===== src/rtl/riscv_fetch_buffer_if.sv =====
// riscv_fetch_buffer_if: memory request/response, core delivery and redirect signals of the fetch buffer
interface riscv_fetch_buffer_if #(parameter int XLEN = 32);
    logic            mem_req_valid;
    logic            mem_req_ready;
    logic [XLEN-1:0] mem_req_addr;
    logic            mem_rsp_valid;
    logic [XLEN-1:0] mem_rsp_data;
    logic            instr_valid;
    logic            instr_ready;
    logic [XLEN-1:0] instr;
    logic [XLEN-1:0] instr_pc;
    logic            redirect;
    logic [XLEN-1:0] redirect_pc;
    logic            exception;
    modport master (
        output mem_req_valid, mem_req_addr, instr_valid, instr, instr_pc, exception,
        input  mem_req_ready, mem_rsp_valid, mem_rsp_data, instr_ready, redirect, redirect_pc
    );
    modport slave (
        input  mem_req_valid, mem_req_addr, instr_valid, instr, instr_pc, exception,
        output mem_req_ready, mem_rsp_valid, mem_rsp_data, instr_ready, redirect, redirect_pc
    );
endinterface


===== src/rtl/riscv_fetch_buffer.sv =====
// riscv_fetch_buffer: credit-based instruction prefetch queue with redirect flush and misaligned-target halt
module riscv_fetch_buffer #(
    parameter int              XLEN     = 32,
    parameter int              DEPTH    = 4,
    parameter logic [XLEN-1:0] RESET_PC = '0
) (
    input  logic clk,
    input  logic rst_n,
    riscv_fetch_buffer_if.master bus
);
    localparam int AW = $clog2(DEPTH);
    localparam int CW = AW + 1;
    typedef enum logic [1:0] {RUN, DRAIN, HALT} state_t;
    state_t state, state_n;
    logic live, acc, rsp, push, pop, redir, redir_ok, redir_bad;
    logic [XLEN-1:0] fetch_pc, last_instr, last_pc;
    logic [CW-1:0] occ, outst, drop_cnt, occ_n, outst_n, drop_n;
    logic [AW-1:0] wr_ptr, rd_ptr, aq_wr, aq_rd;
    logic [XLEN-1:0] buf_pc [DEPTH];
    logic [XLEN-1:0] buf_data [DEPTH];
    logic [XLEN-1:0] addr_q [DEPTH];
    // live keeps requests off until the first edge after reset release
    assign bus.mem_req_valid = live && state == RUN && outst + occ < CW'(DEPTH);
    assign bus.mem_req_addr  = fetch_pc;
    assign bus.instr_valid   = occ != '0;
    assign bus.instr         = bus.instr_valid ? buf_data[rd_ptr] : last_instr;
    assign bus.instr_pc      = bus.instr_valid ? buf_pc[rd_ptr] : last_pc;
    always_comb begin
        acc       = bus.mem_req_valid && bus.mem_req_ready;
        redir     = bus.redirect && state != HALT;
        redir_bad = redir && bus.redirect_pc[1:0] != 2'b00;
        redir_ok  = redir && !redir_bad;
        rsp       = bus.mem_rsp_valid && outst != '0 && state != HALT;
        push      = rsp && state == RUN && !redir;
        pop       = bus.instr_valid && bus.instr_ready && !redir;
        occ_n     = redir ? '0 : occ + CW'(push) - CW'(pop);
        outst_n   = redir_bad ? '0 : outst + CW'(acc) - CW'(rsp);
        drop_n    = redir_ok ? outst_n : redir_bad ? '0 : drop_cnt - CW'(state == DRAIN && rsp);
        state_n   = redir_bad ? HALT : redir_ok ? (outst_n != '0 ? DRAIN : RUN) :
                    (state == DRAIN && drop_n == '0) ? RUN : state;
    end
    always_ff @(posedge clk or negedge rst_n) begin
        if (!rst_n) begin
            state         <= RUN;
            live          <= 1'b0;
            fetch_pc      <= RESET_PC;
            occ           <= '0;
            outst         <= '0;
            drop_cnt      <= '0;
            wr_ptr        <= '0;
            rd_ptr        <= '0;
            aq_wr         <= '0;
            aq_rd         <= '0;
            last_instr    <= '0;
            last_pc       <= '0;
            bus.exception <= 1'b0;
        end else begin
            state      <= state_n;
            live       <= 1'b1;
            occ        <= occ_n;
            outst      <= outst_n;
            drop_cnt   <= drop_n;
            last_instr <= bus.instr;
            last_pc    <= bus.instr_pc;
            if (redir_ok) fetch_pc <= bus.redirect_pc;
            else if (acc) fetch_pc <= fetch_pc + XLEN'(4);
            if (redir_bad) bus.exception <= 1'b1;
            wr_ptr <= redir ? '0 : wr_ptr + AW'(push);
            rd_ptr <= redir ? '0 : rd_ptr + AW'(pop);
            aq_wr  <= redir ? '0 : aq_wr + AW'(acc);
            aq_rd  <= redir ? '0 : aq_rd + AW'(push);
        end
    end
    // in-flight addresses pair with in-order responses; a flush simply rewinds both queues
    always_ff @(posedge clk) begin
        if (acc) addr_q[aq_wr] <= fetch_pc;
        if (push) begin
            buf_pc[wr_ptr]   <= addr_q[aq_rd];
            buf_data[wr_ptr] <= bus.mem_rsp_data;
        end
    end
endmodule


===== src/flat_wrapper.sv =====
// flat-port wrapper written by rule: the top's interface ports become plain ports
module riscv_fetch_buffer_flat 
#(
    parameter int              XLEN     = 32,
    parameter int              DEPTH    = 4,
    parameter logic [XLEN-1:0] RESET_PC = '0
)
  (clk, rst_n, bus_mem_req_valid, bus_mem_req_addr, bus_instr_valid, bus_instr, bus_instr_pc, bus_exception, bus_mem_req_ready, bus_mem_rsp_valid, bus_mem_rsp_data, bus_instr_ready, bus_redirect, bus_redirect_pc);
  riscv_fetch_buffer_if #(.XLEN(XLEN)) bus_i ();
  input  logic clk;
  input  logic rst_n;
  output wire logic [$bits(bus_i.mem_req_valid)-1:0] bus_mem_req_valid;
  output wire logic [$bits(bus_i.mem_req_addr)-1:0] bus_mem_req_addr;
  output wire logic [$bits(bus_i.instr_valid)-1:0] bus_instr_valid;
  output wire logic [$bits(bus_i.instr)-1:0] bus_instr;
  output wire logic [$bits(bus_i.instr_pc)-1:0] bus_instr_pc;
  output wire logic [$bits(bus_i.exception)-1:0] bus_exception;
  input wire logic [$bits(bus_i.mem_req_ready)-1:0] bus_mem_req_ready;
  input wire logic [$bits(bus_i.mem_rsp_valid)-1:0] bus_mem_rsp_valid;
  input wire logic [$bits(bus_i.mem_rsp_data)-1:0] bus_mem_rsp_data;
  input wire logic [$bits(bus_i.instr_ready)-1:0] bus_instr_ready;
  input wire logic [$bits(bus_i.redirect)-1:0] bus_redirect;
  input wire logic [$bits(bus_i.redirect_pc)-1:0] bus_redirect_pc;
  assign bus_mem_req_valid = bus_i.mem_req_valid;
  assign bus_mem_req_addr = bus_i.mem_req_addr;
  assign bus_instr_valid = bus_i.instr_valid;
  assign bus_instr = bus_i.instr;
  assign bus_instr_pc = bus_i.instr_pc;
  assign bus_exception = bus_i.exception;
  assign bus_i.mem_req_ready = bus_mem_req_ready;
  assign bus_i.mem_rsp_valid = bus_mem_rsp_valid;
  assign bus_i.mem_rsp_data = bus_mem_rsp_data;
  assign bus_i.instr_ready = bus_instr_ready;
  assign bus_i.redirect = bus_redirect;
  assign bus_i.redirect_pc = bus_redirect_pc;
  riscv_fetch_buffer #(.XLEN(XLEN), .DEPTH(DEPTH), .RESET_PC(RESET_PC)) u_core (.clk(clk), .rst_n(rst_n), .bus(bus_i));
endmodule

===== config.mk =====
export PLATFORM = asap7
export DESIGN_NAME = riscv_fetch_buffer_flat
export DESIGN_NICKNAME = d
export VERILOG_FILES = /design/src/rtl/riscv_fetch_buffer_if.sv /design/src/rtl/riscv_fetch_buffer.sv /design/src/flat_wrapper.sv
export SDC_FILE = /design/constraint.sdc
export NUM_CORES = 1
export LEC_CHECK = 0
export ABC_AREA = 1
export BUFFER_PORTS_ARGS = -buffer_cell BUFx2_ASAP7_75t_R
export CORE_UTILIZATION = 40
export CORNER = TC
export CTS_CLUSTER_DIAMETER = 10
export DETAILED_ROUTE_END_ITERATION = 10
export PLACE_DENSITY_LB_ADDON = 0.25
export SLEW_MARGIN = 20
export SYNTH_ARGS = -nofsm -noshare
export SYNTH_HDL_FRONTEND = slang
export SYNTH_SLANG_ARGS = --single-unit

===== constraint.sdc =====
# times in ps, capacitances in fF
create_clock -name clk -period 870 [get_ports clk]
set_input_delay 174 -clock clk [delete_from_list [all_inputs] [get_ports clk]]
set_output_delay 174 -clock clk [all_outputs]
set_load 10 [all_outputs]

===== asap7_excerpts/config.mk =====
# From asap7/config.mk (excerpt)
# A value set with ?= is a default, which the design's own settings replace.
export DONT_USE_CELLS          = *x1p*_ASAP7* *xp*_ASAP7*
export DONT_USE_CELLS          += SDF* ICG*
export IO_PLACER_H             ?= M4
export IO_PLACER_V             ?= M5
export PLACE_DENSITY ?= 0.60
export MIN_ROUTING_LAYER       ?= M2
export MIN_CLK_ROUTING_LAYER   ?= M4
export MAX_ROUTING_LAYER       ?= M7

===== asap7_excerpts/tech.lef =====
# From asap7/lef/asap7_tech_1x_201209.lef (excerpt)
LAYER M1
  TYPE ROUTING ;
  DIRECTION VERTICAL ;
  PITCH 0.036 ;
  WIDTH 0.018 ;
END M1
LAYER M2
  TYPE ROUTING ;
  DIRECTION HORIZONTAL ;
  WIDTH 0.018 ;
  PITCH 0.045 0.036 ;
END M2
LAYER M3
  TYPE ROUTING ;
  DIRECTION VERTICAL ;
  PITCH 0.036 ;
  WIDTH 0.018 ;
END M3
LAYER M4
  TYPE ROUTING ;
  DIRECTION HORIZONTAL ;
  PITCH 0.048 ;
  WIDTH 0.024 ;
END M4
LAYER M5
  TYPE ROUTING ;
  DIRECTION VERTICAL ;
  PITCH 0.048 ;
  WIDTH 0.024 ;
END M5
LAYER M6
  TYPE ROUTING ;
  DIRECTION HORIZONTAL ;
  PITCH 0.064 ;
  WIDTH 0.032 ;
END M6
LAYER M7
  TYPE ROUTING ;
  DIRECTION VERTICAL ;
  PITCH 0.064 ;
  WIDTH 0.032 ;
  TYPE ROUTING ;
  DIRECTION VERTICAL ;
END M7
# From asap7/lef/asap7sc7p5t_28_R_1x_220121a.lef (excerpt)
SITE asap7sc7p5t
  CLASS CORE ;
  SIZE 0.054 BY 0.270 ;
END asap7sc7p5t

===== asap7_excerpts/setRC.tcl =====
# From asap7/setRC.tcl (excerpt)
# kohm/um and fF/um, for estimates until the routed wires are extracted.
set_layer_rc -layer M2 -resistance 4.62311E-02 -capacitance 1.84542E-01
set_layer_rc -layer M3 -resistance 3.63251E-02 -capacitance 1.53955E-01
set_layer_rc -layer M4 -resistance 2.03083E-02 -capacitance 1.89434E-01
set_layer_rc -layer M5 -resistance 1.93005E-02 -capacitance 1.71593E-01
set_layer_rc -layer M6 -resistance 1.18619E-02 -capacitance 1.76146E-01
set_layer_rc -layer M7 -resistance 1.25311E-02 -capacitance 1.47030E-01
set_wire_rc -signal -resistance 3.23151E-02 -capacitance 1.73323E-01
set_wire_rc -clock -resistance 5.13971E-02 -capacitance 1.44549E-01

===== asap7_excerpts/cells.lib =====
/* Excerpt of the cell library that the flow read, with its values unchanged. It holds, for a
   selection of cell families, the type with the most instances after synthesis of the first run. It
   also covers part of the worst setup path after synthesis of the first run. Some of that path's
   arcs have their delay table, with only the index points near the path's slews and loads. Of an
   arc's conditions, only those that set its delay on the path are kept. Units and nominal
   conditions, the same in each file, are given once. Everything else is left out. */
/* asap7/lib/NLDM/asap7sc7p5t_AO_RVT_TT_nldm_211120.lib.gz */
library (asap7sc7p5t_AO_RVT_TT_nldm_211120) {
  delay_model : table_lookup;
  capacitive_load_unit (1,ff);
  leakage_power_unit : "1pW";
  time_unit : "1ps";
  voltage_unit : "1V";
  nom_temperature : 25;
  nom_voltage : 0.7;
  operating_conditions (PVT_0P7V_25C) {
    process : 1;
    temperature : 25;
    voltage : 0.7;
  }
  lu_table_template (delay_template_7x7_x1) {
    variable_1 : input_net_transition;
    variable_2 : total_output_net_capacitance;
  }
  cell (AO21x1_ASAP7_75t_R) {
    area : 0.08748;
    leakage_power () {
      value : 121.333;
    }
    pin (Y) {
      direction : output;
      function : "(A1 * A2) + (B)";
      max_capacitance : 46.08;
    }
    pin (A1) {
      direction : input;
      capacitance : 0.556025;
      rise_capacitance : 0.556025;
      fall_capacitance : 0.547479;
    }
    pin (A2) {
      direction : input;
      capacitance : 0.57002;
      rise_capacitance : 0.57002;
      fall_capacitance : 0.56961;
    }
    pin (B) {
      direction : input;
      capacitance : 0.570737;
      rise_capacitance : 0.56451;
      fall_capacitance : 0.570737;
    }
  }
  cell (AOI21x1_ASAP7_75t_R) {
    area : 0.11664;
    pin (Y) {
      direction : output;
      function : "(!A1 * !B) + (!A2 * !B)";
      max_capacitance : 23.04;
      timing () {
        related_pin : "B";
        timing_sense : negative_unate;
        timing_type : combinational;
        when : "(A1 * !A2)";
        cell_fall (delay_template_7x7_x1) {
          index_1 ("20, 40");
          index_2 ("0.36, 0.72, 1.44");
          values ( \
            "9.29622, 10.8268, 13.32", \
            "12.1319, 14.1958, 17.6991" \
          );
        }
      }
    }
    pin (A1) {
      direction : input;
      capacitance : 1.11252;
      rise_capacitance : 1.09883;
      fall_capacitance : 1.11252;
    }
    pin (A2) {
      direction : input;
      capacitance : 0.963289;
      rise_capacitance : 0.963289;
      fall_capacitance : 0.962465;
    }
    pin (B) {
      direction : input;
      capacitance : 1.13437;
      rise_capacitance : 1.13437;
      fall_capacitance : 1.1324;
    }
  }
}
/* asap7/lib/NLDM/asap7sc7p5t_INVBUF_RVT_TT_nldm_220122.lib.gz */
library (asap7sc7p5t_INVBUF_RVT_TT_nldm_211120) {
  lu_table_template (delay_template_7x7_x1) {
    variable_1 : input_net_transition;
    variable_2 : total_output_net_capacitance;
  }
  cell (BUFx2_ASAP7_75t_R) {
    area : 0.0729;
    leakage_power () {
      value : 136.426;
    }
    pin (Y) {
      direction : output;
      function : "A";
      max_capacitance : 92.16;
    }
    pin (A) {
      direction : input;
      capacitance : 0.534279;
      rise_capacitance : 0.534279;
      fall_capacitance : 0.53423;
    }
  }
  cell (INVx1_ASAP7_75t_R) {
    area : 0.04374;
    pin (Y) {
      direction : output;
      function : "!A";
      max_capacitance : 46.08;
      timing () {
        related_pin : "A";
        timing_sense : negative_unate;
        timing_type : combinational;
        cell_fall (delay_template_7x7_x1) {
          index_1 ("20, 40, 80");
          index_2 ("1.44, 2.88, 5.76");
          values ( \
            "13.3743, 18.4017, 27.697", \
            "17.8226, 24.5832, 35.049", \
            "23.7179, 33.1966, 47.1425" \
          );
        }
      }
    }
    pin (A) {
      direction : input;
      capacitance : 0.619928;
      rise_capacitance : 0.619928;
      fall_capacitance : 0.619647;
    }
  }
}
/* asap7/lib/NLDM/asap7sc7p5t_OA_RVT_TT_nldm_211120.lib.gz */
library (asap7sc7p5t_OA_RVT_TT_nldm_211120) {
  lu_table_template (delay_template_7x7_x1) {
    variable_1 : input_net_transition;
    variable_2 : total_output_net_capacitance;
  }
  cell (OAI21x1_ASAP7_75t_R) {
    area : 0.11664;
    leakage_power () {
      value : 140.085;
    }
    pin (Y) {
      direction : output;
      function : "(!A1 * !A2) + (!B)";
      max_capacitance : 46.08;
      timing () {
        related_pin : "B";
        timing_sense : negative_unate;
        timing_type : combinational;
        when : "(!A1 * A2)";
        cell_fall (delay_template_7x7_x1) {
          index_1 ("5, 10, 20");
          index_2 ("1.44, 2.88");
          values ( \
            "10.3949, 14.5718", \
            "11.8825, 16.1018", \
            "15.0063, 19.373" \
          );
        }
      }
    }
    pin (A1) {
      direction : input;
      capacitance : 1.1124;
      rise_capacitance : 1.1124;
      fall_capacitance : 1.09705;
    }
    pin (A2) {
      direction : input;
      capacitance : 0.952497;
      rise_capacitance : 0.952497;
      fall_capacitance : 0.952422;
    }
    pin (B) {
      direction : input;
      capacitance : 1.25069;
      rise_capacitance : 1.24855;
      fall_capacitance : 1.25069;
    }
  }
}
/* asap7/lib/NLDM/asap7sc7p5t_SEQ_RVT_TT_nldm_220123.lib */
library (asap7sc7p5t_SEQ_RVT_TT_nldm_220123) {
  cell (DFFHQNx1_ASAP7_75t_R) {
    area : 0.2916;
    leakage_power () {
      value : 229.737;
    }
    pin (QN) {
      direction : output;
      function : "IQN";
      max_capacitance : 46.08;
    }
    pin (CLK) {
      direction : input;
      capacitance : 0.474736;
      rise_capacitance : 0.474467;
      fall_capacitance : 0.474736;
    }
    pin (D) {
      direction : input;
      capacitance : 0.558822;
      rise_capacitance : 0.558822;
      fall_capacitance : 0.555706;
    }
    ff (IQN,IQNN) {
      clocked_on : "CLK";
      next_state : "!D";
    }
  }
}
/* asap7/lib/NLDM/asap7sc7p5t_SIMPLE_RVT_TT_nldm_211120.lib.gz */
library (asap7sc7p5t_SIMPLE_RVT_TT_nldm_211120) {
  lu_table_template (delay_template_7x7_x1) {
    variable_1 : input_net_transition;
    variable_2 : total_output_net_capacitance;
  }
  cell (NOR2x1_ASAP7_75t_R) {
    area : 0.08748;
    leakage_power () {
      value : 82.0628;
    }
    pin (Y) {
      direction : output;
      function : "(!A * !B)";
      max_capacitance : 46.08;
    }
    pin (A) {
      direction : input;
      capacitance : 1.00136;
      rise_capacitance : 0.963743;
      fall_capacitance : 1.00136;
    }
    pin (B) {
      direction : input;
      capacitance : 1.01718;
      rise_capacitance : 1.01718;
      fall_capacitance : 1.01471;
    }
  }
  cell (NOR3x1_ASAP7_75t_R) {
    area : 0.16038;
    pin (Y) {
      direction : output;
      function : "(!A * !B * !C)";
      max_capacitance : 46.08;
      timing () {
        related_pin : "C";
        timing_sense : negative_unate;
        timing_type : combinational;
        cell_fall (delay_template_7x7_x1) {
          index_1 ("5, 10, 20");
          index_2 ("0.72, 1.44");
          values ( \
            "11.7411, 14.3339", \
            "13.4164, 16.0082", \
            "16.862, 19.4781" \
          );
        }
      }
    }
    pin (A) {
      direction : input;
      capacitance : 1.31584;
      rise_capacitance : 1.31584;
      fall_capacitance : 1.31276;
    }
    pin (B) {
      direction : input;
      capacitance : 1.27821;
      rise_capacitance : 1.22697;
      fall_capacitance : 1.27821;
    }
    pin (C) {
      direction : input;
      capacitance : 1.2352;
      rise_capacitance : 1.17855;
      fall_capacitance : 1.2352;
    }
  }
  cell (XNOR2x2_ASAP7_75t_R) {
    area : 0.16038;
    pin (Y) {
      direction : output;
      function : "(A * B) + (!A * !B)";
      max_capacitance : 92.16;
      timing () {
        related_pin : "A";
        timing_sense : negative_unate;
        timing_type : combinational;
        when : "!B";
        cell_fall (delay_template_7x7_x1) {
          index_1 ("40, 80");
          index_2 ("1.44, 2.88, 5.76");
          values ( \
            "43.2003, 46.8208, 52.7563", \
            "49.7252, 53.332, 59.2533" \
          );
        }
      }
    }
    pin (A) {
      direction : input;
      capacitance : 0.972655;
      rise_capacitance : 0.968393;
      fall_capacitance : 0.972655;
    }
    pin (B) {
      direction : input;
      capacitance : 0.940348;
      rise_capacitance : 0.940348;
      fall_capacitance : 0.83577;
    }
  }
}

Use of the excerpt's cells after synthesis of the first run
Cells by type
  AO21x1: number 820, area 71.734 sq um
  NOR2x1: number 398, area 34.817 sq um
  DFFHQNx1: number 368, area 107.309 sq um
  BUFx2: number 147, area 10.716 sq um
  OAI21x1: number 96, area 11.197 sq um
  INVx1: number 61, area 2.668 sq um
  AOI21x1: number 22, area 2.566 sq um
  NOR3x1: number 1, area 0.160 sq um
  XNOR2x2: number 1, area 0.160 sq um
  other types (31): number 342, area 67.272 sq um
  all cells: number 2256, area 308.600 sq um

Cell delays on the worst setup path before layout of the first run
No wires, ideal clock.
Start of the path
  path kind: input -> register
  input arrival: 174.0 ps
Arc by arc
  OAI21x1: timing arc B->Y, edge in and out rise->fall, input slew 0.0 ps, fanout 3, output load 2.59 fF, cell delay 12.2 ps
  AO21x1: timing arc B->Y, edge in and out fall->fall, input slew 23.7 ps, fanout 3, output load 3.47 fF, cell delay 35.7 ps
  INVx2: timing arc A->Y, edge in and out fall->rise, input slew 28.0 ps, fanout 2, output load 2.43 fF, cell delay 15.6 ps
  NOR3x1: timing arc C->Y, edge in and out rise->fall, input slew 17.7 ps, fanout 1, output load 0.95 fF, cell delay 16.9 ps
  OAI21x1: timing arc A2->Y, edge in and out fall->rise, input slew 20.2 ps, fanout 2, output load 1.61 fF, cell delay 17.9 ps
  INVx1: timing arc A->Y, edge in and out rise->fall, input slew 25.3 ps, fanout 1, output load 1.49 fF, cell delay 14.8 ps
  FAx1: timing arc CI->CON, edge in and out fall->rise, input slew 16.1 ps, fanout 1, output load 0.97 fF, cell delay 23.9 ps
  XNOR2x2: timing arc A->Y, edge in and out rise->fall, input slew 46.6 ps, fanout 2, output load 2.00 fF, cell delay 45.7 ps
  NOR2x1: timing arc A->Y, edge in and out fall->rise, input slew 14.2 ps, fanout 2, output load 2.10 fF, cell delay 17.7 ps
  AOI21x1: timing arc B->Y, edge in and out rise->fall, input slew 24.8 ps, fanout 1, output load 1.19 fF, cell delay 13.4 ps
  INVx2: timing arc A->Y, edge in and out fall->rise, input slew 15.5 ps, fanout 2, output load 1.15 fF, cell delay 9.1 ps
  OR3x1: timing arc A->Y, edge in and out rise->rise, input slew 9.6 ps, fanout 1, output load 1.11 fF, cell delay 16.5 ps
  OAI21x1: timing arc A1->Y, edge in and out rise->fall, input slew 13.2 ps, fanout 2, output load 1.90 fF, cell delay 13.0 ps
  OAI21x1: timing arc A2->Y, edge in and out fall->rise, input slew 21.7 ps, fanout 1, output load 0.56 fF, cell delay 13.8 ps
End of the path
  arrival: 440.3 ps
  data required time: 841.7 ps
  setup slack: 401.4 ps

==> impl_results.html, run 1 <==
<table>
<tr><th>Metric</th><th>Value</th></tr>
<tr><th colspan="2">Clock tree</th></tr>
<tr><td>Num Clock Sinks</td><td>483</td></tr>
<tr><td>Count of instances resized after the clock tree is built</td><td>0</td></tr>
<tr><td>Largest buffer count on any clock path</td><td>3</td></tr>
<tr><td>Number of post-CTS setup repair buffers</td><td>0</td></tr>
<tr><td>Clock slew at the register clock pins of the worst setup and hold paths</td><td>21 ps</td></tr>
<tr><td>Number of H-tree levels</td><td>1</td></tr>
<tr><td>Clock latency of the later-clocked register in the worst-skew pair</td><td>105 ps</td></tr>
<tr><td>Count of hold buffers inserted by post-cts repair</td><td>0</td></tr>
<tr><td>Clock root cell</td><td>BUFx8</td></tr>
<tr><td>Number of clock buffers inserted by TritonCTS</td><td>30</td></tr>
<tr><td>TritonCTS clock tree</td><td>done</td></tr>
<tr><th colspan="2">Timing</th></tr>
<tr><td>Slew headroom</td><td>24.38%</td></tr>
<tr><td>Min Clock Period, post-route</td><td>662.6 ps</td></tr>
<tr><td>Final Max Slew Viols</td><td>0</td></tr>
<tr><td>Final sum of negative setup slack</td><td>0 ps</td></tr>
<tr><td>Final setup vio count</td><td>0</td></tr>
<tr><td>RSZ-0062 raised after global routing</td><td>no</td></tr>
<tr><td>Fin crit share</td><td>76.16%</td></tr>
<tr><td>Worst Tran Pin Value</td><td>242.0 ps</td></tr>
<tr><td>Achievable clock frequency</td><td>1509 MHz</td></tr>
<tr><td>Hold violation count in the final report</td><td>0</td></tr>
<tr><td>Clock skew after layout</td><td>12.44 ps</td></tr>
<tr><th colspan="2">GRT</th></tr>
<tr><td>Global-route M4 utilization</td><td>1.921%</td></tr>
<tr><td>Via count of the first global-routing pass</td><td>18.35k</td></tr>
<tr><td>Most utilized layer in the global route result</td><td>M2</td></tr>
<tr><td>Overall global routing resource usage</td><td>8.345%</td></tr>
<tr><td>Pin count of the biggest net entering global routing</td><td>125</td></tr>
<tr><td>Wire length of the first global-routing pass</td><td>9834 um</td></tr>
<tr><td>Overflow left after global routing</td><td>0</td></tr>
<tr><td>Grt M2 use</td><td>21.76%</td></tr>
<tr><td>M3 layer usage reported by global route</td><td>15.97%</td></tr>
<tr><th colspan="2">Min path</th></tr>
<tr><td>Type of the most critical hold path</td><td>reg2reg</td></tr>
<tr><th colspan="2">Cells and area</th></tr>
<tr><td>Commonest non-fill, non-tap cells in the layout</td><td>820 x AO21x1, 398 x NOR2x1, 368 x DFFHQNx1</td></tr>
<tr><td>Area of the multi-input gates</td><td>140.8 sq um</td></tr>
<tr><td>Layout filler cell count</td><td>3669</td></tr>
<tr><td>Share of layout cells above drive strength 1</td><td>13.31%</td></tr>
<tr><td>Sequential standard cell area</td><td>150.9 sq um</td></tr>
<tr><td>Number of inserted diodes</td><td>0</td></tr>
<tr><td>Commonest non-fill, non-tap cell in the layout</td><td>AO21x1</td></tr>
<tr><td>Final layout net count</td><td>2498</td></tr>
<tr><td>Non-filler instance count after layout</td><td>2705</td></tr>
<tr><td>Area added between synthesis and finish</td><td>9.681%</td></tr>
<tr><th colspan="2">Pwr</th></tr>
<tr><td>Net load switching power</td><td>1552 uW</td></tr>
<tr><td>Power density over cell area</td><td>10760 nW/um^2</td></tr>
<tr><td>Portion of total power attributed to sequential cells</td><td>35.1%</td></tr>
<tr><td>P_leak</td><td>0.2673 uW</td></tr>
<tr><td>Pint</td><td>2092 uW</td></tr>
<tr><td>Power share of the clock group</td><td>15.0%</td></tr>
<tr><td>Peak supply drop</td><td>4591 uV</td></tr>
<tr><td>Switching Share</td><td>42.59%</td></tr>
<tr><td>Proportion of power drawn by combinational gates</td><td>49.9%</td></tr>
<tr><th colspan="2">Synth</th></tr>
<tr><td>Number of cells produced by synthesis</td><td>2256</td></tr>
<tr><td>Post-Synthesis Cell Area</td><td>308.6 sq um</td></tr>
<tr><td>Post-Syn Area per Cell</td><td>0.1368 sq um</td></tr>
<tr><td>Portion of the post-synthesis area used by sequential elements</td><td>48.90%</td></tr>
<tr><td>Synth warnings</td><td>1</td></tr>
<tr><td>#FFs+latches synth</td><td>483</td></tr>
<tr><td>Count of unique library cells instantiated by Yosys</td><td>40</td></tr>
<tr><th colspan="2">Setup path</th></tr>
<tr><td>Timing startpoint of the critical path</td><td>u_core.rd_ptr[0]</td></tr>
<tr><td>Worst flop-to-flop path startpoint</td><td>u_core.outst[1]</td></tr>
<tr><td>Arrival @ worst endpoint</td><td>489 ps</td></tr>
<tr><td>Maximum net fanout on the critical path</td><td>82</td></tr>
<tr><td>Critical path buffers and inverters</td><td>3</td></tr>
<tr><td>Critical Path Source Type</td><td>register</td></tr>
<tr><td>FF-to-FF setup slack</td><td>372 ps</td></tr>
<tr><td>Worst-path cell chain</td><td>INVx3, BUFx10, AO21x1, AO21x1, AO21x1, OAI21x1, BUFx2</td></tr>
<tr><td>Reg-to-Reg End</td><td>u_core.buf_pc[3][8]</td></tr>
<tr><td>Slowest library cell on the worst path</td><td>INVx3</td></tr>
<tr><td>Critical path required time</td><td>696 ps</td></tr>
<tr><td>Classification of the worst setup path</td><td>reg2out</td></tr>
<tr><td>Critical path destination</td><td>bus_instr_pc[8]</td></tr>
<tr><td>Instance count on the critical path</td><td>7</td></tr>
<tr><td>Critical Path Sink Type</td><td>output port</td></tr>
<tr><td>Most numerous cell on the critical path</td><td>AO21x1</td></tr>
<tr><td>Crit path largest cell delay</td><td>98 ps</td></tr>
<tr><td>Cell type group with the largest total delay on the critical path</td><td>buffers and inverters</td></tr>
<tr><td>Worst Reg2Reg Path Length in Cells</td><td>9</td></tr>
<tr><th colspan="2">Die</th></tr>
<tr><td>Count of standard-cell rows</td><td>102</td></tr>
<tr><td>Area of the die</td><td>886.6 sq um</td></tr>
<tr><td>Core box area</td><td>762.9 sq um</td></tr>
<tr><td>Width of the die</td><td>29.78 um</td></tr>
<tr><td>Chip Height</td><td>29.78 um</td></tr>
<tr><td>Initial standard-cell utilization of the core</td><td>40.45%</td></tr>
<tr><td>Top-level I/O count</td><td>169</td></tr>
<tr><th colspan="2">Place</th></tr>
<tr><td>Post-Place Cells</td><td>2646</td></tr>
<tr><td>Dpl hpwl</td><td>3889 um</td></tr>
<tr><td>Count of input and output buffers</td><td>166</td></tr>
<tr><td>Gp weighted congestion</td><td>0.5256</td></tr>
<tr><th colspan="2">Status</th></tr>
<tr><td>Outcome</td><td>complete, no violations</td></tr>
<tr><th colspan="2">Routing</th></tr>
<tr><td>Drt wl/cell</td><td>2.343 um</td></tr>
<tr><td>Total wirelength of the detailed-routed design</td><td>6337 um</td></tr>
<tr><td>Vias per Instance</td><td>7.428</td></tr>
<tr><td>Via total after detailed routing</td><td>20.09k</td></tr>
<tr><td>Number of antenna-violating nets in the routed design</td><td>0</td></tr>
<tr><td>Post-route DRC</td><td>0</td></tr>
<tr><td>Number of iterations in the first detailed-routing pass</td><td>4</td></tr>
<tr><td>Starting DRC count in detailed routing</td><td>530</td></tr>
<tr><th colspan="2">Flow run</th></tr>
<tr><td>Max cap viols</td><td>0</td></tr>
</table>
-- power groups by stage --
stage                     Sequential, uW  Clock [uW]  Combinational, uW
final                               1280         547               1820
after global routing                1300         571               1900
after CTS                           1280         554               1820
after detailed placement            1300           0               1820
after global placement              1300           0               1810
after floorplan                     1280           0               1560
-- stage by stage --
step                      utilization, %  hold WS (ps)  cell area (sq um)  setup slack [ps]  total power, uW
after global routing               44.37         54.76              338.5             186.5             3766
after global placement             42.25         54.42              322.3             313.6             3107
after CTS                          44.19         53.70              337.1             211.6             3656
after floorplan                        -         53.90              313.7             401.4             2841
final                              44.37         53.42              338.5             207.4             3643
after detailed placement           42.25         54.11              322.3             305.2             3119
-- kinds of logic (layout without fill, tap and decap cells) --
logic type | Yosys count | in the layout | share of synthesized area, %
other | 2 | 118 | 0.02835
adder cells (fa/ha/maj) | 2 | 2 | 0.1323
flip-flops | 483 | 483 | 48.90
AND/OR/NAND/NOR | 545 | 545 | 15.93
AO/OA/AOI/OAI | 976 | 976 | 29.20
XOR/XNOR | 7 | 7 | 0.3638
buffers and inverters | 241 | 318 | 5.443
-- final cells by class --
type,count,area share [%]
clock buffers,41,3.351
clock inverters,14,1.021
inverters,71,0.9864
multi-input cells,1530,41.60
flip-flops and latches,483,44.58
well taps,256,2.205
tie cells,118,1.525
repair buffers,192,4.725
-- worst reg2reg max path: stages, from the launching register on --
cell and delay [ps]:
DFFASRHQNx1 93, NAND2x1 32, OAI21x1 20, NOR2x1 32
INVx2 26, NOR2x1 25, AND2x4 54, BUFx10 116
NOR2x1 64, AO21x1 26
-- routing by layer --
metal	vias to the layer above	wire (um)
M7	-	0
M6	0	0
M5	0	127
M4	108	536
M3	953	2888
M2	11215	2784
M1	7818	-
-- synth_stat cells (all sizes together) --
master       n  area share (%)
NOR3         1           0.052
INV         71             1.1
XOR2         6            0.31
AOI21       22            0.83
AO221        2           0.094
OA22         1           0.047
TIELO        1           0.014
TIEHI        1           0.014
AO22         4            0.17
AOI22        3            0.14
OA211        2           0.076
DFFHQN     368              35
AND5         2           0.076
AND2        20            0.62
AOI211       2            0.11
XNOR2        1           0.052
NAND3        5            0.26
OAI21       96             3.6
OAI22        2           0.094
OR3         12            0.34
OR4          3           0.099
AO21       820              23
AND3        20            0.65
NAND2       72             2.1
FA           2            0.13
BUF        170             4.4
AOI221       1           0.066
OR2          3           0.085
NOR2       403              12
DFFASRHQN  115              14
OA21        21            0.69
AND4         4            0.13
-- state kept, by name (all words and copies together) (netlist names) --
signal / flops
u_core.drop_cnt: 3
u_core.bus.mem_req_addr: 30
u_core.state: 2
u_core.rd_ptr: 2
u_core.live: 1
u_core.buf_data: 128
u_core.addr_q: 120
u_core.outst: 3
u_core.bus.exception: 1
u_core.wr_ptr: 2
u_core.last_pc: 32
u_core.aq_wr: 2
u_core.buf_pc: 120
u_core.occ: 3
u_core.last_instr: 32
u_core.aq_rd: 2
-- worst min-delay path by stage --
stage,start,to,cells after the start
finish,u_core.last_pc[6],u_core.last_pc[6],1
global route,u_core.last_pc[6],u_core.last_pc[6],1
CTS,u_core.last_instr[24],u_core.last_instr[24],1
detailed placement,u_core.last_instr[8],u_core.last_instr[8],1
global placement,u_core.last_pc[26],u_core.last_pc[26],1
floorplan,u_core.bus.exception,u_core.bus.exception,1
(Power assumes the default switching activity.)
==> run 2: changes to the inputs <==
--- a/config.mk
+++ b/config.mk
@@ -5,7 +5,7 @@
 export SDC_FILE = /design/constraint.sdc
 export NUM_CORES = 1
 export LEC_CHECK = 0
-export ABC_AREA = 1
+export ABC_AREA = 0
 export BUFFER_PORTS_ARGS = -buffer_cell BUFx2_ASAP7_75t_R
 export CORE_UTILIZATION = 40
 export CORNER = TC
==> constraint.sdc (replaced) <==
# times in ps, capacitances in fF
create_clock -name clk -period 550 [get_ports clk]
set_input_delay 110 -clock clk [delete_from_list [all_inputs] [get_ports clk]]
set_output_delay 110 -clock clk [all_outputs]
set_load 10 [all_outputs]
==> impl_results.html, run 2 <==
<table>
<tr><th>Metric</th><th>Value</th></tr>
<tr><th colspan="2">Setup path</th></tr>
<tr><td>Worst-path cell chain</td><td>BUFx10, NAND2x1, OA211x2, INVx1, OA211x2, AOI21x1, BUFx2 (was INVx3, BUFx10, AO21x1, AO21x1, AO21x1, OAI21x1, BUFx2)</td></tr>
<tr><td>Cell type group with the largest total delay on the critical path</td><td>buffers and inverters (unchanged)</td></tr>
<tr><td>Crit path largest cell delay</td><td>80 ps (was 98 ps)</td></tr>
<tr><td>Slowest library cell on the worst path</td><td>DFFASRHQNx1 (was INVx3)</td></tr>
<tr><td>Classification of the worst setup path</td><td>reg2out (unchanged)</td></tr>
<tr><td>Critical path buffers and inverters</td><td>3 (unchanged)</td></tr>
<tr><td>Most numerous cell on the critical path</td><td>OA211x2 (was AO21x1)</td></tr>
<tr><td>Maximum net fanout on the critical path</td><td>83 (was 82)</td></tr>
<tr><td>Critical path required time</td><td>440 ps (was 696 ps)</td></tr>
<tr><td>Critical Path Sink Type</td><td>output port (unchanged)</td></tr>
<tr><td>Critical Path Source Type</td><td>register (unchanged)</td></tr>
<tr><td>Arrival @ worst endpoint</td><td>422 ps (was 489 ps)</td></tr>
<tr><th colspan="2">Cells and area</th></tr>
<tr><td>Share of layout cells above drive strength 1</td><td>33.59% (was 13.31%)</td></tr>
<tr><td>Final layout net count</td><td>2615 (was 2498)</td></tr>
<tr><td>Number of inserted diodes</td><td>0 (unchanged)</td></tr>
<tr><td>Commonest non-fill, non-tap cells in the layout</td><td>368 x DFFHQNx1, 306 x NAND2x1, 280 x AO21x1 (was 820 x AO21x1, 398 x NOR2x1, 368 x DFFHQNx1)</td></tr>
<tr><td>Area added between synthesis and finish</td><td>9.138% (was 9.681%)</td></tr>
<tr><td>Commonest non-fill, non-tap cell in the layout</td><td>DFFHQNx1 (was AO21x1)</td></tr>
<tr><td>Largest register FFs</td><td>128 (unchanged)</td></tr>
<tr><td>Non-filler instance count after layout</td><td>2827 (was 2705)</td></tr>
<tr><td>Layout filler cell count</td><td>3864 (was 3669)</td></tr>
<tr><td>Largest registers</td><td>u_core.buf_data (128), u_core.addr_q (120), u_core.buf_pc (120) (unchanged)</td></tr>
<tr><td>Largest reg by FF count</td><td>u_core.buf_data (unchanged)</td></tr>
<tr><td>Design area</td><td>347.9 sq um (was 338.5 sq um)</td></tr>
<tr><th colspan="2">Routing</th></tr>
<tr><td>Vias per Instance</td><td>7.191 (was 7.428)</td></tr>
<tr><td>Number of antenna-violating nets in the routed design</td><td>0 (unchanged)</td></tr>
<tr><td>Number of iterations in the first detailed-routing pass</td><td>4 (unchanged)</td></tr>
<tr><td>Via total after detailed routing</td><td>20.33k (was 20.09k)</td></tr>
<tr><td>Drt wl/cell</td><td>2.229 um (was 2.343 um)</td></tr>
<tr><td>Total wirelength of the detailed-routed design</td><td>6302 um (was 6337 um)</td></tr>
<tr><td>Post-route DRC</td><td>0 (unchanged)</td></tr>
<tr><td>Starting DRC count in detailed routing</td><td>438 (was 530)</td></tr>
<tr><th colspan="2">GRT</th></tr>
<tr><td>Wire length of the first global-routing pass</td><td>9839 um (was 9834 um)</td></tr>
<tr><td>Overall global routing resource usage</td><td>8.115% (was 8.345%)</td></tr>
<tr><td>Via count of the first global-routing pass</td><td>18.59k (was 18.35k)</td></tr>
<tr><td>Overflow left after global routing</td><td>0 (unchanged)</td></tr>
<tr><td>Pin count of the biggest net entering global routing</td><td>106 (was 125)</td></tr>
<tr><th colspan="2">Synth</th></tr>
<tr><td>Post-Synthesis Cell Area</td><td>318.8 sq um (was 308.6 sq um)</td></tr>
<tr><td>Synth warnings</td><td>1 (unchanged)</td></tr>
<tr><td>Cell with the most instances after synthesis</td><td>DFFHQNx1 (was AO21x1)</td></tr>
<tr><td>Cell types with the largest area share after synthesis</td><td>DFFHQNx1 34%, DFFASRHQNx1 14%, NAND2x1 8.4% (was DFFHQNx1 35%, AO21x1 23%, DFFASRHQNx1 14%)</td></tr>
<tr><td>Count of unique library cells instantiated by Yosys</td><td>37 (was 40)</td></tr>
<tr><td>Fraction of synthesized cell area taken by the top area cell type</td><td>33.66% (was 34.77%)</td></tr>
<tr><td>#FFs+latches synth</td><td>483 (unchanged)</td></tr>
<tr><td>Most instantiated cells after synthesis</td><td>368 x DFFHQNx1, 306 x NAND2x1, 280 x AO21x1 (was 820 x AO21x1, 398 x NOR2x1, 368 x DFFHQNx1)</td></tr>
<tr><td>Synth Flop Type</td><td>DFFHQNx1 (unchanged)</td></tr>
<tr><td>Leading area contributor after synthesis</td><td>DFFHQNx1 (unchanged)</td></tr>
<tr><td>Number of cells produced by synthesis</td><td>2380 (was 2256)</td></tr>
<tr><td>Asr flop ratio synth</td><td>23.81% (unchanged)</td></tr>
<tr><td>Portion of the post-synthesis area used by sequential elements</td><td>47.34% (was 48.90%)</td></tr>
<tr><td>Post-Syn Area per Cell</td><td>0.1339 sq um (was 0.1368 sq um)</td></tr>
<tr><th colspan="2">Place</th></tr>
<tr><td>Post-Place Cells</td><td>2772 (was 2646)</td></tr>
<tr><td>Count of input and output buffers</td><td>166 (unchanged)</td></tr>
<tr><td>Total placed instance area</td><td>334.1 sq um (was 322.3 sq um)</td></tr>
<tr><td>Gp weighted congestion</td><td>0.5361 (was 0.5256)</td></tr>
<tr><td>Dpl hpwl</td><td>3972 um (was 3889 um)</td></tr>
<tr><th colspan="2">Clock tree</th></tr>
<tr><td>Number of H-tree levels</td><td>1 (unchanged)</td></tr>
<tr><td>Clock root cell</td><td>BUFx8 (unchanged)</td></tr>
<tr><td>Number of clock buffers inserted by TritonCTS</td><td>29 (was 30)</td></tr>
<tr><td>Largest buffer count on any clock path</td><td>3 (unchanged)</td></tr>
<tr><td>Number of post-CTS setup repair buffers</td><td>0 (unchanged)</td></tr>
<tr><td>Clock latency of the later-clocked register in the worst-skew pair</td><td>107 ps (was 105 ps)</td></tr>
<tr><td>Clock slew at the register clock pins of the worst setup and hold paths</td><td>18 ps (was 21 ps)</td></tr>
<tr><td>Num Clock Sinks</td><td>483 (unchanged)</td></tr>
<tr><td>TritonCTS clock tree</td><td>done (unchanged)</td></tr>
<tr><th colspan="2">Die</th></tr>
<tr><td>Count of standard-cell rows</td><td>104 (was 102)</td></tr>
<tr><td>Chip Height</td><td>30.23 um (was 29.78 um)</td></tr>
<tr><td>Core box area</td><td>791.5 sq um (was 762.9 sq um)</td></tr>
<tr><td>Initial standard-cell utilization of the core</td><td>40.28% (was 40.45%)</td></tr>
<tr><td>Width of the die</td><td>30.23 um (was 29.78 um)</td></tr>
<tr><td>Area of the die</td><td>913.9 sq um (was 886.6 sq um)</td></tr>
<tr><td>Top-level I/O count</td><td>169 (unchanged)</td></tr>
<tr><th colspan="2">Timing</th></tr>
<tr><td>RSZ-0062 raised after global routing</td><td>no (unchanged)</td></tr>
<tr><td>Clock skew after layout</td><td>14.31 ps (was 12.44 ps)</td></tr>
<tr><td>Hold violation count in the final report</td><td>0 (unchanged)</td></tr>
<tr><td>Fin crit share</td><td>96.67%</td></tr>
<tr><td>Achievable clock frequency</td><td>1881 MHz</td></tr>
<tr><td>Min Clock Period, post-route</td><td>531.7 ps</td></tr>
<tr><td>Final sum of negative setup slack</td><td>0 ps (unchanged)</td></tr>
<tr><td>Final hold slack</td><td>13.87 ps (was 53.42 ps)</td></tr>
<tr><td>Slew headroom</td><td>37.61% (was 24.38%)</td></tr>
<tr><td>Worst Tran Pin Value</td><td>199.7 ps (was 242.0 ps)</td></tr>
<tr><td>Final setup vio count</td><td>0 (unchanged)</td></tr>
<tr><td>Final Max Slew Viols</td><td>0 (unchanged)</td></tr>
<tr><th colspan="2">Min path</th></tr>
<tr><td>Type of the most critical hold path</td><td>in2async (was reg2reg)</td></tr>
<tr><th colspan="2">Pwr</th></tr>
<tr><td>Peak supply drop</td><td>4586 uV (was 4591 uV)</td></tr>
<tr><td>P_leak</td><td>0.2929 uW (was 0.2673 uW)</td></tr>
<tr><td>Overall power consumption</td><td>5891 uW (was 3643 uW)</td></tr>
<tr><td>Power density over cell area</td><td>16930 nW/um^2 (was 10760 nW/um^2)</td></tr>
<tr><th colspan="2">Status</th></tr>
<tr><td>Outcome</td><td>complete, no violations (unchanged)</td></tr>
<tr><th colspan="2">Flow run</th></tr>
<tr><td>Max cap viols</td><td>0 (unchanged)</td></tr>
</table>
-- run 2: changes by cell type after synthesis, moves of 12 or more --
cell / before / now
AO21x1: 820 / 280
NOR2x1: 398 / 136
NAND2x1: 69 / 306
OA21x2: 21 / 244
INVx1: 61 / 229
OA211x2: 2 / 155
AND2x2: 17 / 130
OAI21x1: 96 / 9
AOI21x1: 22 / 65
OR2x2: 3 / 39
BUFx2: 147 / 181
XNOR2x2: 1 / 27
OR3x1: 12 / 27
BUFx6f: 14 / 2
-- run 2: cells by family after synthesis --
family | count (synthesis) | share of synthesized area [%]
DFF | 483 | 47.34
and+or+nand+nor | 679 | 18.88
buffers and inverters | 415 | 7.446
xor gates and xnor gates | 38 | 1.944
other | 2 | 0.02744
AOI/OAI and AO/OA | 761 | 24.24
adders and majority gates | 2 | 0.1281
-- run 2: timing repair --
| item | CTS | global route |
|---|---|---|
| endpoints found under the setup margin | 0 | 22 |
| gates resized for setup | 0 | 6 |
| hold buffers | 0 | 0 |
| hold endpoints to repair | 0 | 0 |
-- run 2: layout make-up --
cell class / instances / area [sq um] / area share [%]
Clock inverter: 11 / 2.027 / 0.5825
Clock buffer: 43 / 11.11 / 3.193
Sequential cell: 483 / 150.9 / 43.37
Tie cell: 118 / 5.161 / 1.483
Tap cell: 261 / 7.611 / 2.187
Multi-Input combinational cell: 1480 / 144.1 / 41.42
Inverter: 230 / 10.10 / 2.904
Timing Repair Buffer: 201 / 16.88 / 4.853
-- run 2: path summary, 6_finish.rpt --
kind,depth (start not counted),from,slack [ps],to
hold reg to reg,1,u_core.last_instr[28],55,u_core.last_instr[28]
hold / removal,1,rst_n,14,u_core.last_pc[21]
setup / recovery,7,u_core.rd_ptr[0],18,bus_instr_pc[19]
min in group clk,2,bus_redirect_pc[3],21,u_core.bus.mem_req_addr[3]
max in group asynchronous,2,rst_n,438,u_core.wr_ptr[1]
setup reg to reg,10,u_core.outst[1],92,u_core.state[0]
-- run 2: through the flow --
stage	setup slack (ps)	util (%)
final	18.30	43.96
after global routing	4.022	43.96
after CTS	11.53	43.87
after detailed placement	95.63	42.21
after global placement	99.67	42.21
after floorplan	33.72	-
-- run 2: metal layers --
layer / track usage (%) / routed length [um] / up-vias
M1: - / - / 7963
M2: 20.33 / 2724 / 11328
M3: 16.21 / 2963 / 903
M4: 1.747 / 485 / 134
M5: 1.233 / 127 / 2
M6: 0 / 1 / 0
M7: 0 / 0 / -
-- run 2: report_power, final --
group	internal, uW	switching [uW]	total, uW
Sequential	1800	303	2100
Combinational	1220	1740	2960
Clock	436	386	823
==> run 3: changes to the inputs <==
--- a/config.mk
+++ b/config.mk
@@ -7,7 +7,7 @@
 export LEC_CHECK = 0
 export ABC_AREA = 0
 export BUFFER_PORTS_ARGS = -buffer_cell BUFx2_ASAP7_75t_R
-export CORE_UTILIZATION = 40
+export CORE_UTILIZATION = 55
 export CORNER = TC
 export CTS_CLUSTER_DIAMETER = 10
 export DETAILED_ROUTE_END_ITERATION = 10
==> impl_results.html, run 3 (synthesis results as in run 2) <==
<table>
<tr><th>Metric</th><th>Value</th></tr>
<tr><th colspan="2">Timing</th></tr>
<tr><td>RSZ-0062 raised after global routing</td><td>no (unchanged)</td></tr>
<tr><td>Clock skew after layout</td><td>11.88 ps (was 14.31 ps)</td></tr>
<tr><td>Final setup vio count</td><td>0 (unchanged)</td></tr>
<tr><td>Min Clock Period, post-route</td><td>546.0 ps (was 531.7 ps)</td></tr>
<tr><td>Worst Tran Pin Value</td><td>203.7 ps (was 199.7 ps)</td></tr>
<tr><td>Final hold slack</td><td>25.80 ps (was 13.87 ps)</td></tr>
<tr><td>Final Max Slew Viols</td><td>0 (unchanged)</td></tr>
<tr><td>Slew headroom</td><td>36.34% (was 37.61%)</td></tr>
<tr><td>Hold violation count in the final report</td><td>0 (unchanged)</td></tr>
<tr><td>PnR worst setup slack</td><td>4.025 ps (was 18.30 ps)</td></tr>
<tr><td>Achievable clock frequency</td><td>1832 MHz (was 1881 MHz)</td></tr>
<tr><td>Fin crit share</td><td>99.27% (was 96.67%)</td></tr>
<tr><td>Final sum of negative setup slack</td><td>0 ps (unchanged)</td></tr>
<tr><th colspan="2">Clock tree</th></tr>
<tr><td>Num Clock Sinks</td><td>483 (unchanged)</td></tr>
<tr><td>Largest buffer count on any clock path</td><td>3 (unchanged)</td></tr>
<tr><td>Clock slew at the register clock pins of the worst setup and hold paths</td><td>22 ps (was 18 ps)</td></tr>
<tr><td>Number of H-tree levels</td><td>1 (unchanged)</td></tr>
<tr><td>Clock latency of the later-clocked register in the worst-skew pair</td><td>102 ps (was 107 ps)</td></tr>
<tr><td>Clock root cell</td><td>BUFx8 (unchanged)</td></tr>
<tr><td>TritonCTS clock tree</td><td>done (unchanged)</td></tr>
<tr><td>Number of clock buffers inserted by TritonCTS</td><td>28 (was 29)</td></tr>
<tr><td>Count of hold buffers inserted by post-cts repair</td><td>0 (unchanged)</td></tr>
<tr><th colspan="2">Setup path</th></tr>
<tr><td>Critical Path Source Type</td><td>register (unchanged)</td></tr>
<tr><td>Maximum net fanout on the critical path</td><td>102 (was 83)</td></tr>
<tr><td>Arrival @ worst endpoint</td><td>436 ps (was 422 ps)</td></tr>
<tr><td>Classification of the worst setup path</td><td>reg2out (unchanged)</td></tr>
<tr><td>Critical Path Sink Type</td><td>output port (unchanged)</td></tr>
<tr><td>Critical path required time</td><td>440 ps (about the same)</td></tr>
<tr><th colspan="2">Routing</th></tr>
<tr><td>Vias per Instance</td><td>7.451 (was 7.191)</td></tr>
<tr><td>Total wirelength of the detailed-routed design</td><td>5994 um (was 6302 um)</td></tr>
<tr><td>Drt wl/cell</td><td>2.185 um (was 2.229 um)</td></tr>
<tr><td>Starting DRC count in detailed routing</td><td>500 (was 438)</td></tr>
<tr><td>Via total after detailed routing</td><td>20.44k (was 20.33k)</td></tr>
<tr><td>Number of antenna-violating nets in the routed design</td><td>0 (unchanged)</td></tr>
<tr><td>Post-route DRC</td><td>0 (unchanged)</td></tr>
<tr><td>Number of iterations in the first detailed-routing pass</td><td>4 (unchanged)</td></tr>
<tr><th colspan="2">Cells and area</th></tr>
<tr><td>Largest registers</td><td>u_core.buf_data (128), u_core.addr_q (120), u_core.buf_pc (120) (unchanged)</td></tr>
<tr><td>Largest register FFs</td><td>128 (unchanged)</td></tr>
<tr><td>Commonest non-fill, non-tap cells in the layout</td><td>368 x DFFHQNx1, 306 x NAND2x1, 280 x AO21x1 (unchanged)</td></tr>
<tr><td>Largest reg by FF count</td><td>u_core.buf_data (unchanged)</td></tr>
<tr><td>Number of inserted diodes</td><td>0 (unchanged)</td></tr>
<tr><td>Area added between synthesis and finish</td><td>8.388% (was 9.138%)</td></tr>
<tr><td>Non-filler instance count after layout</td><td>2743 (was 2827)</td></tr>
<tr><td>Share of layout cells above drive strength 1</td><td>33.58% (was 33.59%)</td></tr>
<tr><td>Final layout net count</td><td>2617 (was 2615)</td></tr>
<tr><td>Commonest non-fill, non-tap cell in the layout</td><td>DFFHQNx1 (unchanged)</td></tr>
<tr><th colspan="2">GRT</th></tr>
<tr><td>Wire length of the first global-routing pass</td><td>9467 um (was 9839 um)</td></tr>
<tr><td>Via count of the first global-routing pass</td><td>18.59k (about the same)</td></tr>
<tr><td>Overall global routing resource usage</td><td>10.45% (was 8.115%)</td></tr>
<tr><td>Pin count of the biggest net entering global routing</td><td>123 (was 106)</td></tr>
<tr><td>Overflow left after global routing</td><td>0 (unchanged)</td></tr>
<tr><th colspan="2">Pwr</th></tr>
<tr><td>Power density over cell area</td><td>17070 nW/um^2 (was 16930 nW/um^2)</td></tr>
<tr><td>Portion of total power attributed to sequential cells</td><td>35.7% (about the same)</td></tr>
<tr><td>Power share of the clock group</td><td>13.8% (was 14.0%)</td></tr>
<tr><td>Switching Share</td><td>41.08% (was 41.28%)</td></tr>
<tr><td>Pint</td><td>3475 uW (was 3459 uW)</td></tr>
<tr><td>Peak supply drop</td><td>6318 uV (was 4586 uV)</td></tr>
<tr><td>Proportion of power drawn by combinational gates</td><td>50.5% (was 50.3%)</td></tr>
<tr><td>Net load switching power</td><td>2424 uW (was 2432 uW)</td></tr>
<tr><td>P_leak</td><td>0.2945 uW (was 0.2929 uW)</td></tr>
<tr><th colspan="2">Place</th></tr>
<tr><td>Gp weighted congestion</td><td>0.5763 (was 0.5361)</td></tr>
<tr><td>Count of input and output buffers</td><td>166 (unchanged)</td></tr>
<tr><td>Post-Place Cells</td><td>2690 (was 2772)</td></tr>
<tr><td>Setup WS pre-CTS</td><td>100.3 ps (was 95.63 ps)</td></tr>
<tr><td>Dpl hpwl</td><td>3847 um (was 3972 um)</td></tr>
<tr><th colspan="2">Status</th></tr>
<tr><td>Outcome</td><td>complete, no violations (unchanged)</td></tr>
<tr><th colspan="2">Min path</th></tr>
<tr><td>Type of the most critical hold path</td><td>in2async (unchanged)</td></tr>
<tr><th colspan="2">Flow run</th></tr>
<tr><td>Max cap viols</td><td>0 (unchanged)</td></tr>
<tr><th colspan="2">Die</th></tr>
<tr><td>Area of the die</td><td>679.9 sq um (was 913.9 sq um)</td></tr>
<tr><td>Initial standard-cell utilization of the core</td><td>55.84% (was 40.28%)</td></tr>
<tr><td>Width of the die</td><td>26.08 um (was 30.23 um)</td></tr>
<tr><td>Chip Height</td><td>26.08 um (was 30.23 um)</td></tr>
<tr><td>Core box area</td><td>571.0 sq um (was 791.5 sq um)</td></tr>
<tr><td>Top-level I/O count</td><td>169 (unchanged)</td></tr>
<tr><td>Count of standard-cell rows</td><td>88 (was 104)</td></tr>
</table>
[run 3: final cells by class]
class / instances / area (sq um)
Tie cell: 118 / 5.161
Clock buffer: 41 / 11.15
Multi-Input combinational cell: 1480 / 144.3
Timing Repair Buffer: 204 / 17.28
Sequential cell: 483 / 150.9
Tap cell: 176 / 5.132
Clock inverter: 11 / 1.458
Fill cell: 2900 / 225.4
Inverter: 230 / 10.15
[run 3: power by group through the flow]
stage	Sequential, uW	Clock [uW]	Combinational [uW]
2_1_floorplan	2080	0	2600
3_3_place_gp	2140	0	2940
3_5_place_dp	2140	0	2970
4_1_cts	2110	823	2980
5_1_grt	2130	853	3110
6_report	2100	815	2980
[run 3: what timing repair did]
item,CTS,global route
setup endpoints to repair,22,34
setup buffers,0,0
gates cloned,0,0
gates resized for setup,1,17
[run 3: through the flow]
stage | util, % | cell area [sq um] | power (uW)
floorplan | - | 323.9 | 4682
global placement | 58.14 | 331.9 | 5079
detailed placement | 58.14 | 331.9 | 5106
CTS | 60.35 | 344.6 | 5905
global route | 60.52 | 345.5 | 6087
finish | 60.52 | 345.5 | 5900
[run 3: worst max-delay path: stages, from the launching register on]
cell	delay, ps
DFFASRHQNx1	77
BUFx12f	38
AND2x2	51
AO21x1	22
OA211x2	32
AOI21x1	17
BUFx2	46
[run 3: layer usage]
metal,vias to the layer above,wire length [um],global-route usage [%]
M7,-,0,0
M6,0,0,0
M5,0,139,1.597
M4,125,502,1.831
M3,940,2815,20.79
M2,11412,2538,26.82
M1,7961,-,-
[run 3: path summary, 6_finish.rpt]
check                                       from                     endpoint  slack (ps)  depth (start not counted)
max                             u_core.rd_ptr[0]             bus_instr_pc[21]           4                          6
min                                        rst_n         u_core.last_instr[8]          26                          1
max reg2reg                      u_core.outst[0]              u_core.state[0]          97                         10
min reg2reg                u_core.last_instr[29]        u_core.last_instr[29]          55                          1
max in group asynchronous                  rst_n           u_core.drop_cnt[2]         396                          2
min in group clk             bus_redirect_pc[12]  u_core.bus.mem_req_addr[12]          28                          2
